### config.mk
export PLATFORM = asap7
export DESIGN_NAME = seq_scan_ctrl
export DESIGN_NICKNAME = d
export VERILOG_FILES = /design/src/rtl/seq_scan_ctrl_pkg.sv /design/src/rtl/seq_scan_ctrl_match_core.sv /design/src/rtl/seq_scan_ctrl.sv
export SDC_FILE = /design/constraint.sdc
export NUM_CORES = 1
export LEC_CHECK = 0
export BUFFER_PORTS_ARGS = -buffer_cell BUFx2_ASAP7_75t_R
export CAP_MARGIN = 40
export CORE_AREA = 0.5 0.5 8.7 8.9
export CORNER = BC
export DETAILED_ROUTE_END_ITERATION = 8
export DIE_AREA = 0 0 9.2 9.4
export MAX_ROUTING_LAYER = M5
export PLACE_DENSITY_LB_ADDON = 0.15
export SLEW_MARGIN = 30
export SYNTH_ARGS = -nofsm -noshare
export SYNTH_HDL_FRONTEND = slang
export SYNTH_SLANG_ARGS = --single-unit
### constraint.sdc
# times in ps, capacitances in fF
create_clock -name clk -period 770 [get_ports clk]
set_input_delay 115.5 -clock clk [delete_from_list [all_inputs] [get_ports clk]]
set_output_delay 115.5 -clock clk [all_outputs]
set_load 5 [all_outputs]
### src/rtl/seq_scan_ctrl_pkg.sv
// Shared constants for the serial scan controller:
// FSM state encoding and default widths.
package seq_scan_ctrl_pkg;

    localparam int WORD_W_DEF = 8;
    localparam int PAT_W_DEF  = 4;
    localparam int CNT_W_DEF  = 16;

    localparam logic [1:0] ST_IDLE  = 2'd0;
    localparam logic [1:0] ST_SHIFT = 2'd1;
    localparam logic [1:0] ST_FLUSH = 2'd2;

endpackage

### src/rtl/seq_scan_ctrl_match_core.sv
// Serial pattern matcher: bit history, fill count,
// combinational hit and registered match pulse.
module pattern_match_core
    import seq_scan_ctrl_pkg::*;
#(
    parameter int PAT_W = PAT_W_DEF
) (
    input  logic             clk,
    input  logic             reset,
    input  logic             data_bit,
    input  logic             valid,
    input  logic [PAT_W-1:0] pattern,
    input  logic             overlap,
    input  logic             clear,
    output logic             hit,
    output logic             match
);

    localparam int FW = $clog2(PAT_W + 1);
    localparam logic [FW-1:0] FULL = FW'(PAT_W);

    logic [PAT_W-1:0] hist;
    logic [PAT_W-1:0] hist_n;
    logic [FW-1:0]    fill;
    logic [FW-1:0]    fill_n;

    // Next history/fill and the hit on the bit being presented
    always_comb begin
        hist_n = {hist[PAT_W-2:0], data_bit};
        fill_n = (fill == FULL) ? FULL : fill + 1'b1;
        hit    = valid && (fill_n == FULL) && (hist_n == pattern);
    end

    // History update; a non-overlapping hit restarts the fill
    always_ff @(posedge clk) begin
        if (!reset) begin
            hist  <= '0;
            fill  <= '0;
            match <= 1'b0;
        end else begin
            match <= hit;
            if (clear) begin
                hist <= '0;
                fill <= '0;
            end else if (valid) begin
                hist <= hist_n;
                fill <= (hit && !overlap) ? '0 : fill_n;
            end
        end
    end

endmodule

### src/rtl/seq_scan_ctrl.sv
// Word-to-bit scan controller: handshake, shifter, FSM,
// saturating match counter and sticky threshold flag.
module seq_scan_ctrl
    import seq_scan_ctrl_pkg::*;
#(
    parameter int WORD_W = WORD_W_DEF,
    parameter int PAT_W  = PAT_W_DEF,
    parameter int CNT_W  = CNT_W_DEF
) (
    input  logic              clk,
    input  logic              reset,
    input  logic [PAT_W-1:0]  cfg_pattern,
    input  logic              cfg_overlap,
    input  logic [CNT_W-1:0]  cfg_thresh,
    input  logic              s_valid,
    output logic              s_ready,
    input  logic [WORD_W-1:0] s_data,
    input  logic              s_last,
    input  logic              clr_count,
    output logic              bit_out,
    output logic              bit_valid,
    output logic              match,
    output logic [CNT_W-1:0]  match_count,
    output logic              thresh_hit,
    output logic              busy,
    output logic              done
);

    localparam int BW = (WORD_W > 1) ? $clog2(WORD_W) : 1;

    logic [1:0]        state;
    logic [WORD_W-1:0] shreg;
    logic [BW-1:0]     bit_cnt;
    logic              last_q;
    logic              frame_open;
    logic [PAT_W-1:0]  pat_q;
    logic              ovl_q;
    logic              word_end;
    logic              accept;
    logic              hit;
    logic [CNT_W-1:0]  cnt_inc;

    // Handshake and status decode from the FSM state
    always_comb begin
        word_end  = (state == ST_SHIFT) && (bit_cnt == '0);
        s_ready   = reset && ((state == ST_IDLE) || (word_end && !last_q));
        accept    = s_valid && s_ready;
        bit_valid = (state == ST_SHIFT);
        bit_out   = shreg[WORD_W-1];
        busy      = (state != ST_IDLE);
        done      = (state == ST_FLUSH);
        cnt_inc   = match_count + 1'b1;
    end

    // FSM, shifter and config capture on the first word of a frame
    always_ff @(posedge clk) begin
        if (!reset) begin
            state      <= ST_IDLE;
            shreg      <= '0;
            bit_cnt    <= '0;
            last_q     <= 1'b0;
            frame_open <= 1'b0;
            pat_q      <= '0;
            ovl_q      <= 1'b0;
        end else if (accept) begin
            shreg      <= s_data;
            last_q     <= s_last;
            bit_cnt    <= BW'(WORD_W - 1);
            frame_open <= 1'b1;
            state      <= ST_SHIFT;
            if (!frame_open) begin
                pat_q <= cfg_pattern;
                ovl_q <= cfg_overlap;
            end
        end else begin
            unique case (1'b1)
                (state == ST_SHIFT): begin
                    shreg   <= shreg << 1;
                    bit_cnt <= bit_cnt - 1'b1;
                    if (bit_cnt == '0)
                        state <= last_q ? ST_FLUSH : ST_IDLE;
                end
                (state == ST_FLUSH): begin
                    state      <= ST_IDLE;
                    frame_open <= 1'b0;
                end
                default: state <= ST_IDLE;
            endcase
        end
    end

    // Saturating counter; clear wins over a coincident hit
    always_ff @(posedge clk) begin
        if (!reset) begin
            match_count <= '0;
            thresh_hit  <= 1'b0;
        end else if (clr_count) begin
            match_count <= '0;
            thresh_hit  <= 1'b0;
        end else if (hit && (match_count != '1)) begin
            match_count <= cnt_inc;
            if ((cfg_thresh != '0) && (cnt_inc == cfg_thresh))
                thresh_hit <= 1'b1;
        end
    end

    pattern_match_core #(
        .PAT_W (PAT_W)
    ) u_core (
        .clk      (clk),
        .reset    (reset),
        .data_bit (bit_out),
        .valid    (bit_valid),
        .pattern  (pat_q),
        .overlap  (ovl_q),
        .clear    (done),
        .hit      (hit),
        .match    (match)
    );

endmodule
**Yosys cells after proc, flatten, opt, wreduce, memory -nomap -nowiden**

Cells that the tools add are included.

- Register bits after elaboration: 44
- Input port bits: 34
- Output and inout bits: 23
- Word-level logic and storage cells: 62

- Add/subtract/negate cells: 3
- Equality and inequality tests: 8
- Multiplexer cells: 12
- Bitwise gates (word level): 3
- Reductions and logical operators: 23

Operators with widths:

| cell | number |
|---|---|
| 16-bit by 1-bit adder with 16-bit output, second input constant | 1 |
| 16-bit equality test | 1 |
| 8-bit two-way mux | 2 |
| 16-bit != test, second input constant | 1 |
| 16-bit nonzero test | 1 |
| 3-bit two-way mux | 4 |
| 1-bit logical AND | 9 |
| 3-bit equality test, second input constant | 2 |
| 2-bit nonzero test | 3 |
| 1-bit two-way mux | 5 |
| 4-bit equality test | 1 |
| 2-bit AND reduction | 2 |
| 2-bit OR reduction | 2 |
| 3-bit by 1-bit adder with 3-bit output, second input constant | 1 |
| 3-bit logical NOT | 1 |
| 3-bit != test, second input constant | 1 |
| 1-bit NOT | 3 |
| 3-bit OR reduction | 1 |
| 3-bit by 1-bit subtractor with 3-bit output, second input constant | 1 |
| 2-bit by 1-bit equality test with 1-bit output, second input constant | 1 |
| 2-bit equality test, second input constant | 1 |
| 1-bit logical NOT | 2 |
| 2-bit logical NOT | 1 |
| 2-bit two-way mux | 1 |
| 1-bit logical OR | 1 |

**Logic depth before layout (Yosys ltp)**

Gate-level depths: netlist of the first run.

- Depth after elaboration: 7
- Depth in mapped cells: 10
- Gate-level depth less buffers: 7

**Cells and area by module**

From an unflattened synthesis of the first run, not the netlist that was laid out.

- Cell total of the unflattened synthesis: 307
- Area, all modules: 37.748 um2

Modules (own cells, without submodules):

| module | instances | cells an instance | area each (um2) | seq. area each (um2) |
|---|---|---|---|---|
| seq_scan_ctrl | 1 | 265 | 32.368 | 10.789 |
| pattern_match_core | 1 | 42 | 5.380 | 2.041 |

**Least setup slack after synthesis of the first run**

Ideal clock, no wire load.

- Kind: input to output
- Start: input port reset
- End: output port s_ready
- Arrival time: 161.1 ps
- Data required time: 654.5 ps
- Path slack: 493.4 ps
- Stages: 2
- Buffers on the path: 1
- Cells stage by stage: OA211x2 -> BUFx2

- Longest elaborated chain between the ends: 1

Ends and longest elaborated chain:

| element | line | text |
|---|---|---|
| from (decl) | seq_scan_ctrl.sv:11 | `input logic reset,` |
| 1-bit logical AND | seq_scan_ctrl.sv:46 | `s_ready = reset && ((state == ST_IDLE) \|\| (word_end && !last_q));` |
| to (decl) | seq_scan_ctrl.sv:16 | `output logic s_ready,` |

No other way between the ends.

**Worst setup path after layout of the first run**

- Start: register state[0]
- End: output port bit_valid

- Longest elaborated chain between the ends: 1

Ends and longest elaborated chain:

| element | line | text |
|---|---|---|
| from (decl) | seq_scan_ctrl.sv:31 | `logic [1:0] state;` |
| from (signal assigned) | seq_scan_ctrl.sv:81 | `state <= last_q ? ST_FLUSH : ST_IDLE;` |
| 2-bit by 1-bit equality test with 1-bit output | seq_scan_ctrl.sv:48 | `bit_valid = (state == ST_SHIFT);` |
| to (decl) | seq_scan_ctrl.sv:21 | `output logic bit_valid,` |

No other way between the ends.

==> tab_implementation.tex, run 1 <==
\begin{tabular}{lr}
\hline
Metric & Value \\
\hline
\multicolumn{2}{l}{\textbf{Status}} \\
Outcome & finished, final reports clean \\
\multicolumn{2}{l}{\textbf{Synthesis}} \\
Main area contributors after synthesis & DFFHQNx1 33\%, OA211x2 6.6\%, XNOR2x2 6.6\% \\
Leading register cell type out of synthesis & DFFHQNx1 \\
Synthesized netlist net count & 347 \\
Top-count cell post-synth & DFFHQNx1 \\
Top cell type by total area after synthesis & DFFHQNx1 \\
Post-Syn Instances & 313 \\
Area share of the leading cell type in the synthesized netlist & 32.86\% \\
Combined area of all synthesized cells & 39.05 sq um \\
Async set-or-reset flop fraction in the synthesized netlist & 0\% \\
Post-synthesis area per instance & 0.1247 sq um \\
Seq/Total Area, Yosys & around a third \\
Synthesis Warnings & 1 \\
Most used standard cells in the synthesized netlist & 44 x DFFHQNx1, 42 x INVx1, 27 x AO21x1, 23 x NAND2x1, 22 x OA211x2 \\
Flops \& latches, synth & 44 \\
Post-synth cell types & 29 \\
\multicolumn{2}{l}{\textbf{Drt}} \\
Remaining DRCs & 0 \\
Routed wl M3 & 333 um \\
Average wire length per cell after detail routing & 1.625 um \\
Routed length on M4 & around 52 um \\
Total detailed-routing wirelength & 684 um \\
WL M2 & 270 um \\
Topmost layer with routed signal wires & M5 \\
Number of DRC markers after the initial detailed-route iteration & 49 \\
First-pass detailed-route iteration total & 2 \\
Ratio of routed vias to standard cells & 6.796 \\
ANT nets after route & 0 \\
Vias after detailed routing & about 2900 \\
\multicolumn{2}{l}{\textbf{Clocking}} \\
Resized Gates After CTS & 0 \\
Clk pin slew, worst setup/hold paths & 28 ps \\
Clock Sinks & 44 \\
Num CTS Buffers & 5 \\
Buffer levels on the longest clock path & 2 \\
Clock tree from TritonCTS & built \\
Post-CTS setup buffers & 0 \\
Number of buffers inserted for hold repair after clock tree synthesis & 0 \\
Clock insertion delay at the later pin of the skew report & 41 ps \\
H-Tree Level Count & 2 \\
Buffer cell driving the clock tree root & BUFx2 \\
\multicolumn{2}{l}{\textbf{Floorplan}} \\
Die width & roughly 9.2 um \\
Core area & 66.05 sq um \\
Placement row count & 30 \\
Floorplan die area & between 80 and 90 sq um \\
Effective utilization at floorplan & 59.12\% \\
DIE HEIGHT & 9.400 um \\
I/O pin total & 57 \\
\multicolumn{2}{l}{\textbf{Global routing}} \\
Via count of the first global-routing pass & $\sim$2800 \\
Largest net degree at the start of global routing & 24 \\
Global-route wire length before repair & 1117 um \\
Total congestion overflow & 0 \\
Total routing resource utilization after global routing & about an eighth \\
\multicolumn{2}{l}{\textbf{Layout}} \\
Number of fill cells & 374 \\
Number of nets at the end of the flow & 394 \\
Share of post-route cells with drive strength above 1 & 42.66\% \\
Diode count & 0 \\
Post-synthesis to final-layout area growth & 12.40\% \\
\multicolumn{2}{l}{\textbf{Hold path}} \\
Classification of the worst-slack hold path & reg -> reg \\
Hold\_sp & last\_q \\
\multicolumn{2}{l}{\textbf{Critical path}} \\
Launching point of the worst reg2reg path & match\_count[2] \\
Worst Setup End Kind & primary output \\
Required time of the critical path & 655 ps \\
Crit Path Category & reg -> out \\
Nature of the critical path startpoint & flip-flop \\
Origin of the worst setup path & state[0] \\
Critical path peak fanout & 16 \\
Worst path arrival time & 243 ps \\
\multicolumn{2}{l}{\textbf{Place}} \\
Total half-perimeter wirelength after legalization and detailed placement & 517.3 um \\
Place WS & approximately 440 ps \\
IO buf count & 56 \\
Routability-driven placement congestion ratio & 0.6165 \\
\multicolumn{2}{l}{\textbf{Timing}} \\
Time the worst path needs with I/O delays and setup & between 300 and 400 ps \\
Worst relative slew slack & approximately 61\% \\
Final worst-path cycle share & 46.57\% \\
Final setup violation count & 0 \\
Final Hold Viols & 0 \\
Clock Skew & 4.361 ps \\
Actual slew at the worst max-slew pin & about 120 ps \\
Peak clock frequency supported by timing & 2.789 GHz \\
Slew Viols, Final & 0 \\
Final total negative setup slack & 0 ps \\
Setup repair after global routing missed its margin & false \\
Final setup slack of the worst path & 411.4 ps \\
\multicolumn{2}{l}{\textbf{Pwr}} \\
Total power divided by cell area & 4738 nW/um\^{}2 \\
Leakage & 0.02825 uW \\
Max rail drop VDD & 1.241 mV \\
Total Power & 207.9 uW \\
\multicolumn{2}{l}{\textbf{Run}} \\
Max cap viols & 0 \\
\hline
\end{tabular}
## layer usage
| layer | vias to the layer above | global-route usage (%) |
|---|---|---|
| M2 | 1524 | 21.14 |
| M7 | - | - |
| M3 | 143 | 20.38 |
| M6 | 0 | - |
| M4 | 31 | 2.801 |
| M5 | 0 | 3.577 |
| M1 | 1163 | - |
## state kept, by name (all words and copies together) (netlist names)
| signal | cells |
|---|---|
| shreg | 8 |
| pat_q | 4 |
| u_core.fill | 3 |
| match_count | 16 |
| frame_open | 1 |
| last_q | 1 |
| ovl_q | 1 |
| u_core.match | 1 |
| u_core.hist | 3 |
| bit_cnt | 3 |
| thresh_hit | 1 |
| state | 2 |
## cells by family (layout without fill, tap and decap cells)
| family | count (synthesis) | after routing | synth area share [%] |
|---|---|---|---|
| xor gates and xnor gates | 30 | 30 | 12.32 |
| DFF | 44 | 44 | 32.86 |
| buffers and inverters | 58 | 106 | 8.850 |
| AOI/OAI and AO/OA | 66 | 66 | 17.66 |
| and+or+nand+nor | 115 | 115 | 28.30 |
## cells in the final DEF, fill, tap and decap left out, types with 14 or more instances in the layout
cell type / instances
NAND2x1: 23
OA211x2: 22
AND3x1: 14
AO21x1: 27
BUFx2: 63
XNOR2x2: 16
INVx1: 42
XOR2x2: 14
DFFHQNx1: 44
AND2x2: 17
OR3x1: 14
## worst max-delay path, stage by stage (launching register included)
cell      delay, ps
DFFHQNx1         63
INVx1            26
NAND2x1          31
INVx1            44
BUFx2            34
## power by group
part	switching, uW	total (uW)	internal, uW	leakage (uW)
Clock	28.0	43.2	15.2	0.000391
Combinational	26.6	61.0	34.3	0.0207
Sequential	6.20	104	97.6	0.00718
## final timing paths
path | endpoint | slack (ps) | depth (start not counted)
hold reg to reg | state[1] | 47 | 2
setup / recovery | bit_valid | 411 | 4
hold / removal | state[1] | 47 | 2
setup reg to reg | match_count[8] | 442 | 6
## area by class of cell
type                            count  area (sq um)  share of cell area, %
Multi-Input combinational cell    211         22.76                  51.86
Sequential cell                    44         12.83                  29.24
Timing Repair Buffer               56         4.082                  9.302
Inverter                           42         1.837                  4.186
Tap cell                           60         1.750                  3.987
Clock buffer                        8        0.6269                  1.429
## through the flow
step | hold WS [ps] | instances | cell area (sq um) | util (%)
2_1_floorplan | 42.76 | 313 | 39.05 | -
3_3_place_gp | 44.37 | 413 | 43.26 | 65.50
3_5_place_dp | 45.65 | 413 | 43.26 | 65.50
4_1_cts | 46.62 | 421 | 43.89 | 66.45
5_1_grt | 47.93 | 421 | 43.89 | 66.45
6_report | 47.11 | 421 | 43.89 | 66.45
Note: power is estimated with default switching activity, not from simulation.
==> run 2, diff against run 1 <==
CORE_AREA = 0.5 0.5 9 9.2   (was 0.5 0.5 8.7 8.9)
DIE_AREA = 0 0 9.5 9.7   (was 0 0 9.2 9.4)
clock period = 336 ps   (was 770 ps; I/O delays follow)
==> run 2 against run 1 <==
Clock skew rose by 0.11 ps; die area is 6.6% higher; worst hold slack got worse by 20 ps; cell count is 1.2% higher; register-to-register slack lost 400 ps; design area rose by 0.73%; non-clock buffer count rose by 1; clock power rose to 2.6 times the previous value; critical path type unchanged; largest power group unchanged; highest routed layer unchanged.
==> tab_implementation.tex, run 2 (synthesis results as in run 1) <==
\begin{tabular}{lr}
\hline
Metric & Value \\
\hline
\multicolumn{2}{l}{\textbf{Critical path}} \\
Origin of the worst setup path & state[0] \\
Required time of the critical path & 286 ps (-369 ps) \\
Master of the slowest instance on the critical path & DFFHQNx1 \\
Nature of the critical path startpoint & flip-flop \\
Worst path arrival time & 242 ps (about the same) \\
Depth of the worst register-to-register path & 6 (unchanged) \\
Launching point of the worst reg2reg path & match\_count[2] \\
Worst Setup End Kind & primary output \\
Cell repeated most along the worst path & INVx1 \\
Reg2reg setup slack & 45 ps (-397 ps) \\
Crit Path Category & reg -> out \\
Critical-path cell list & INVx1 > NAND2x1 > INVx1 > BUFx2 \\
Critical path peak fanout & 16 (unchanged) \\
Crit path capture & bit\_valid \\
Endpoint of the worst-slack reg-to-reg timing path & match\_count[8] \\
Delay contributed by the slowest stage of the critical path & 62 ps (about the same) \\
\multicolumn{2}{l}{\textbf{Drt}} \\
Remaining DRCs & 0 (unchanged) \\
First-pass detailed-route iteration total & 2 (unchanged) \\
WL M2 & 275 um (+1.9\%) \\
ANT nets after route & 0 (unchanged) \\
Total detailed-routing wirelength & 692 um (+1.2\%) \\
Routed wl M3 & 351 um (+5.4\%) \\
Vias after detailed routing & 2824 (-1.3\%) \\
Routed length on M4 & 44 um (-15\%) \\
Number of DRC markers after the initial detailed-route iteration & 60 (+22\%) \\
Average wire length per cell after detail routing & 1.624 um (about the same) \\
Ratio of routed vias to standard cells & 6.629 (-2.5\%) \\
\multicolumn{2}{l}{\textbf{Clocking}} \\
Buffer cell driving the clock tree root & BUFx2 \\
Num CTS Buffers & 5 (unchanged) \\
Resized Gates After CTS & 0 (unchanged) \\
Clk pin slew, worst setup/hold paths & 29 ps (+2 ps) \\
Number of buffers inserted for hold repair after clock tree synthesis & 0 (unchanged) \\
Buffer levels on the longest clock path & 2 (unchanged) \\
Clock tree from TritonCTS & built \\
H-Tree Level Count & 2 (unchanged) \\
Clock Sinks & 44 (unchanged) \\
Clock insertion delay at the later pin of the skew report & 42 ps (about the same) \\
Post-CTS setup buffers & 0 (unchanged) \\
\multicolumn{2}{l}{\textbf{Layout}} \\
Number of flip-flops in the largest register & 16 (unchanged) \\
Share of post-route cells with drive strength above 1 & 42.82\% (+0.16 points) \\
Diode count & 0 (unchanged) \\
Number of fill cells & 413 (+10\%) \\
Most flop-heavy register & match\_count \\
Number of nets at the end of the flow & 395 (+0.25\%) \\
Most frequent cells in the layout & 62 x BUFx2, 44 x DFFHQNx1, 42 x INVx1 \\
Post-synthesis to final-layout area growth & 13.22\% \\
Most frequent standard cell in the layout excluding fill and tap cells & BUFx2 \\
Design Area, Final & 44.21 sq um (+0.73\%) \\
Largest registers in the final layout & match\_count: 16 flops, shreg: 8 flops, pat\_q: 4 flops \\
\multicolumn{2}{l}{\textbf{Timing}} \\
Setup repair after global routing missed its margin & false \\
Slew Viols, Final & 0 (unchanged) \\
Time the worst path needs with I/O delays and setup & 292.8 ps \\
Peak clock frequency supported by timing & 3.415 GHz \\
Final worst-path cycle share & 87.15\% \\
Clock Skew & 4.468 ps (+0.1065 ps) \\
Final total negative setup slack & 0 ps (unchanged) \\
Final Hold Viols & 0 (unchanged) \\
Final setup violation count & 0 (unchanged) \\
Worst relative slew slack & 63.00\% (+2.0 points) \\
Actual slew at the worst max-slew pin & 118.4 ps (-6.247 ps) \\
\multicolumn{2}{l}{\textbf{Global routing}} \\
Global-route wire length before repair & 1138 um (+1.9\%) \\
Largest net degree at the start of global routing & 24 (unchanged) \\
Total congestion overflow & 0 (unchanged) \\
Via count of the first global-routing pass & 2711 (-2.6\%) \\
Total routing resource utilization after global routing & 12.22\% (-0.58 points) \\
\multicolumn{2}{l}{\textbf{Floorplan}} \\
DIE HEIGHT & 9.700 um (+3.2\%) \\
Core area & 72.78 sq um (+10\%) \\
Effective utilization at floorplan & 53.65\% (-5.5 points) \\
Floorplan die area & 92.15 sq um (+6.6\%) \\
Placement row count & 32 (+6.7\%) \\
I/O pin total & 57 (unchanged) \\
Die width & 9.500 um (+3.3\%) \\
\multicolumn{2}{l}{\textbf{Pwr}} \\
Leakage & 0.02856 uW (+1.1\%) \\
Total power divided by cell area & 11080 nW/um\^{}2 (+130\%) \\
Max rail drop VDD & 3.390 mV (+170\%) \\
\multicolumn{2}{l}{\textbf{Place}} \\
Total half-perimeter wirelength after legalization and detailed placement & 522.2 um (+0.95\%) \\
IO buf count & 56 (unchanged) \\
Routability-driven placement congestion ratio & 0.6414 (+4.0\%) \\
Placed standard-cell area & 43.46 sq um (+0.47\%) \\
\multicolumn{2}{l}{\textbf{Status}} \\
Outcome & finished, final reports clean \\
\multicolumn{2}{l}{\textbf{Hold path}} \\
Classification of the worst-slack hold path & in -> reg \\
\multicolumn{2}{l}{\textbf{Run}} \\
Max cap viols & 0 (unchanged) \\
\hline
\end{tabular}
[run 2: through the flow]
stage          hold slack, ps  std cells  setup slack, ps  power [uW]  utilization (%)
2_1_floorplan           42.76        313            71.30       363.8                -
3_3_place_gp            44.26        418            50.69       384.0            59.72
3_5_place_dp            44.86        418            45.75       384.6            59.72
4_1_cts                 26.81        426            45.18       491.1            60.74
5_1_grt                 24.58        426            33.98       504.8            60.74
6_report                26.96        426            43.19       489.9            60.74
[run 2: area by class of cell]
class                      count  area (sq um)  share of cell area (%)
clock buffer                   7        0.6707                   1.517
clock inverter                 1       0.07290                  0.1649
inverter                      42         1.837                   4.156
multi-input combinational    211         22.76                   51.48
sequential                    44         12.83                   29.02
tap                           64         1.866                   4.222
timing repair buffer          57         4.170                   9.433
[run 2: worst min-delay path by stage]
stage	slack, ps	cells after the start	start	endpoint
floorplan	43	2	last_q	state[1]
global placement	44	2	last_q	state[1]
detailed placement	45	2	last_q	state[1]
CTS	27	2	cfg_pattern[3]	pat_q[3]
global route	25	2	cfg_pattern[2]	pat_q[2]
finish	27	2	cfg_pattern[3]	pat_q[3]
[run 2: layer usage]
layer | global-route usage (%) | up-vias | part of all wire, %
M2 | 21.41 | 1522 | 40
M3 | 19.26 | 109 | 51
M4 | 2.258 | 28 | 6.4
M6 | - | 0 | 0
M5 | 2.829 | 0 | 2.9
M7 | - | - | 0
M1 | - | 1165 | -
[run 2: critical path: cells and delay by family, from the launching register on]
kind                   cells  cell delay [ps]
and+or+nand+nor            1               31
buffers and inverters      3              105
DFF                        1               62
[run 2: power by group]
group / total, uW / internal (uW) / switching (uW)
Combinational: 139 / 78.7 / 60.7
Clock: 113 / 45.9 / 66.7
Sequential: 238 / 224 / 14.3
==> run 3, diff against run 2 <==
CORE_AREA = 0.5 0.5 8.9 9.1   (was 0.5 0.5 9 9.2)
DIE_AREA = 0 0 9.4 9.6   (was 0 0 9.5 9.7)
SYNTH_HIERARCHICAL = 1   (was default)
SYNTH_MINIMUM_KEEP_SIZE = 0   (was default)
==> run 3 against run 2 <==
Sequential share of layout area is 0.59 points higher; worst hold slack worse by 1.4 ps; non-clock buffer count is 3 higher; clock skew fell by 0.62 ps; power decreased by 1.9%; combinational power barely moved; via count shrank 0.14%; die area is 2.1% lower; design area shrank 2.0%; critical path depth increased by 4.
==> tab_implementation.tex, run 3 <==
\begin{tabular}{lr}
\hline
Metric & Value \\
\hline
\multicolumn{2}{l}{\textbf{Status}} \\
Outcome & finished, final reports clean \\
\multicolumn{2}{l}{\textbf{Timing}} \\
Time the worst path needs with I/O delays and setup & 276.7 ps (-16.10 ps) \\
Actual slew at the worst max-slew pin & 53.36 ps (-65.05 ps) \\
Final setup slack of the worst path & 59.29 ps (+16.10 ps) \\
Setup repair after global routing missed its margin & false \\
Clock Skew & 3.848 ps (-0.6195 ps) \\
Slew Viols, Final & 0 (unchanged) \\
Final worst-path cycle share & 82.35\% (-4.8 points) \\
Final setup violation count & 0 (unchanged) \\
Worst relative slew slack & 83.33\% (+20 points) \\
Peak clock frequency supported by timing & 3.614 GHz (+5.8\%) \\
Final Hold Viols & 0 (unchanged) \\
Final total negative setup slack & 0 ps (unchanged) \\
\multicolumn{2}{l}{\textbf{Pwr}} \\
Max rail drop VDD & 2.508 mV (-26\%) \\
Pint & 347.1 uW (-0.34\%) \\
Leakage & 0.02836 uW (-0.68\%) \\
Comb pwr share & 28.5\% (about the same) \\
Proportion of power drawn by flip-flops and latches & 49.5\% (+0.9 points) \\
Switching power as a share of total power & 27.75\% (-1.2 points) \\
Share of power burned in the clock network & 22.0\% (-1.0 points) \\
Switching power total & 133.3 uW (-5.9\%) \\
Total power divided by cell area & 11090 nW/um\^{}2 (about the same) \\
\multicolumn{2}{l}{\textbf{Synthesis}} \\
Seq/Total Area, Yosys & 33.99\% (+1.1 points) \\
Synthesized netlist net count & 341 (-1.7\%) \\
Post-Syn Instances & 307 (-1.9\%) \\
Async set-or-reset flop fraction in the synthesized netlist & 0\% (unchanged) \\
Leading register cell type out of synthesis & DFFHQNx1 \\
Combined area of all synthesized cells & 37.75 sq um (-3.3\%) \\
Flops \& latches, synth & 44 (unchanged) \\
Area share of the leading cell type in the synthesized netlist & 33.99\% (+1.1 points) \\
Post-synthesis area per instance & 0.1230 sq um (-1.4\%) \\
Most used standard cells in the synthesized netlist & 48 x INVx1, 44 x DFFHQNx1, 32 x OA211x2, 27 x AO21x1, 20 x OR3x1 \\
Top-count cell post-synth & INVx1 \\
Post-synth cell types & 29 (unchanged) \\
Top cell type by total area after synthesis & DFFHQNx1 \\
Main area contributors after synthesis & DFFHQNx1 34\%, OA211x2 9.9\%, XNOR2x2 7.2\% \\
Synthesis Warnings & 33 (+32) \\
\multicolumn{2}{l}{\textbf{Clocking}} \\
Buffer levels on the longest clock path & 2 (unchanged) \\
Clock insertion delay at the later pin of the skew report & 40 ps (-2 ps) \\
Number of buffers inserted for hold repair after clock tree synthesis & 0 (unchanged) \\
Num CTS Buffers & 5 (unchanged) \\
Resized Gates After CTS & 0 (unchanged) \\
Buffer cell driving the clock tree root & BUFx2 \\
Post-CTS setup buffers & 0 (unchanged) \\
H-Tree Level Count & 2 (unchanged) \\
Clock tree from TritonCTS & built \\
Clk pin slew, worst setup/hold paths & 29 ps (about the same) \\
Clock Sinks & 44 (unchanged) \\
\multicolumn{2}{l}{\textbf{Global routing}} \\
Total routing resource utilization after global routing & 12.49\% (+0.27 points) \\
Total congestion overflow & 0 (unchanged) \\
Largest net degree at the start of global routing & 19 (-21\%) \\
Via count of the first global-routing pass & 2647 (-2.4\%) \\
Global-route wire length before repair & 1110 um (-2.5\%) \\
\multicolumn{2}{l}{\textbf{Critical path}} \\
Crit path buffers/inverters & 1 (-2) \\
Origin of the worst setup path & match\_count[3] \\
Critical-path cell list & OR4x2 > OR4x1 > OAI21x1 > BUFx3 > OR3x1 > OR2x2 > NAND2x1 > OA211x2 \\
Kind of cell adding the most delay to the critical path & simple AND/OR/NAND/NOR gates \\
Reg2reg setup slack & 59 ps (+15 ps) \\
Nature of the critical path startpoint & flip-flop \\
Worst path arrival time & 318 ps (+76 ps) \\
Master of the slowest instance on the critical path & DFFHQNx1 \\
Critical path peak fanout & 11 (-5) \\
Launching point of the worst reg2reg path & match\_count[3] \\
Required time of the critical path & 377 ps (+92 ps) \\
Delay contributed by the slowest stage of the critical path & 56 ps (-6 ps) \\
Crit Path Category & reg -> reg \\
Worst Setup End Kind & flip-flop \\
\multicolumn{2}{l}{\textbf{Floorplan}} \\
DIE HEIGHT & 9.600 um (-1.0\%) \\
Core area & 69.60 sq um (-4.4\%) \\
I/O pin total & 57 (unchanged) \\
Floorplan die area & 90.24 sq um (-2.1\%) \\
Effective utilization at floorplan & 54.23\% (+0.59 points) \\
Die width & 9.400 um (-1.1\%) \\
Placement row count & 31 (-3.1\%) \\
\multicolumn{2}{l}{\textbf{Drt}} \\
Remaining DRCs & 0 (unchanged) \\
Vias after detailed routing & 2820 (-0.14\%) \\
ANT nets after route & 0 (unchanged) \\
First-pass detailed-route iteration total & 4 (+2) \\
Total detailed-routing wirelength & 668 um (-3.5\%) \\
Ratio of routed vias to standard cells & 6.698 (+1.0\%) \\
Number of DRC markers after the initial detailed-route iteration & 35 (-42\%) \\
Average wire length per cell after detail routing & 1.587 um (-2.3\%) \\
\multicolumn{2}{l}{\textbf{Layout}} \\
Layout Cells excl Fill & 421 (-1.2\%) \\
Most frequent standard cell in the layout excluding fill and tap cells & BUFx2 \\
Most frequent cells in the layout & 62 x BUFx2, 48 x INVx1, 44 x DFFHQNx1 \\
Number of fill cells & 425 (+2.9\%) \\
Diode count & 0 (unchanged) \\
Largest registers in the final layout & match\_count: 16 flops, shreg: 8 flops, pat\_q: 4 flops \\
Number of nets at the end of the flow & 393 (-0.51\%) \\
Share of post-route cells with drive strength above 1 & 42.90\% (+0.079 points) \\
Post-synthesis to final-layout area growth & 14.79\% \\
Most flop-heavy register & match\_count \\
Number of flip-flops in the largest register & 16 (unchanged) \\
\multicolumn{2}{l}{\textbf{Run}} \\
Max cap viols & 0 (unchanged) \\
\multicolumn{2}{l}{\textbf{Place}} \\
Number of placed instances, taps included & 414 (-0.96\%) \\
Routability-driven placement congestion ratio & 0.6349 (-1.0\%) \\
Total half-perimeter wirelength after legalization and detailed placement & 518.1 um (-0.79\%) \\
Place WS & 57.26 ps (+11.52 ps) \\
IO buf count & 56 (unchanged) \\
\multicolumn{2}{l}{\textbf{Hold path}} \\
Hold\_sp & s\_valid \\
Classification of the worst-slack hold path & in -> reg \\
\hline
\end{tabular}
-- run 3: layout make-up --
type                            instances  area (sq um)  area share [%]
Clock buffer                            7        0.6707           1.548
Inverter                               49         2.158           4.980
Multi-Input combinational cell        199         21.43           49.46
Sequential cell                        44         12.83           29.61
Tap cell                               62         1.808           4.172
Timing Repair Buffer                   60         4.432           10.23
-- run 3: worst reg2reg max path, stage delays in order (launching register included) --
cell and delay (ps):
DFFHQNx1 56, OR4x2 45, OR4x1 47, OAI21x1 32, BUFx3 28, OR3x1 22, OR2x2 18, NAND2x1 6
OA211x2 26
-- run 3: power by group through the flow --
stage	clock [uW]	sequential (uW)	combinational [uW]
3_5_place_dp	0	246	137
6_report	106	238	137
3_3_place_gp	0	246	136
4_1_cts	107	238	137
5_1_grt	112	239	143
2_1_floorplan	0	242	118
-- run 3: metal layers --
| layer | routed length, um | up-vias | global-route usage (%) |
|---|---|---|---|
| M1 | - | 1147 | - |
| M2 | 276 | 1462 | 22.70 |
| M3 | 312 | 166 | 18.87 |
| M4 | 47 | 45 | 2.287 |
| M5 | 31 | 0 | 2.964 |
| M6 | 0 | 0 | - |
| M7 | 0 | - | - |
-- run 3: worst paths after layout --
check,endpoint,depth (start not counted)
hold / removal,frame_open,2
setup reg to reg,match_count[5],8
setup / recovery,match_count[5],8
hold reg to reg,state[1],2
-- run 3: per-stage QoR --
step	area, sq um	hold WS [ps]	power, uW	utilization (%)
final	43.33	25.56	480.4	62.25
after detailed placement	42.66	46.14	382.6	61.29
after CTS	43.33	24.57	482.1	62.25
after floorplan	37.75	42.76	360.3	-
after global placement	42.66	45.59	381.7	61.29
after global routing	43.33	23.99	494.4	62.25
-- run 3: cells by family (layout without fill, tap and decap cells) --
family	after synthesis	count (layout)	synth area share, %
AOI/OAI and AO/OA	78	78	22.17
xor gates and xnor gates	28	28	12.01
DFF	44	44	33.99
buffers and inverters	64	116	9.231
and+or+nand+nor	93	93	22.60
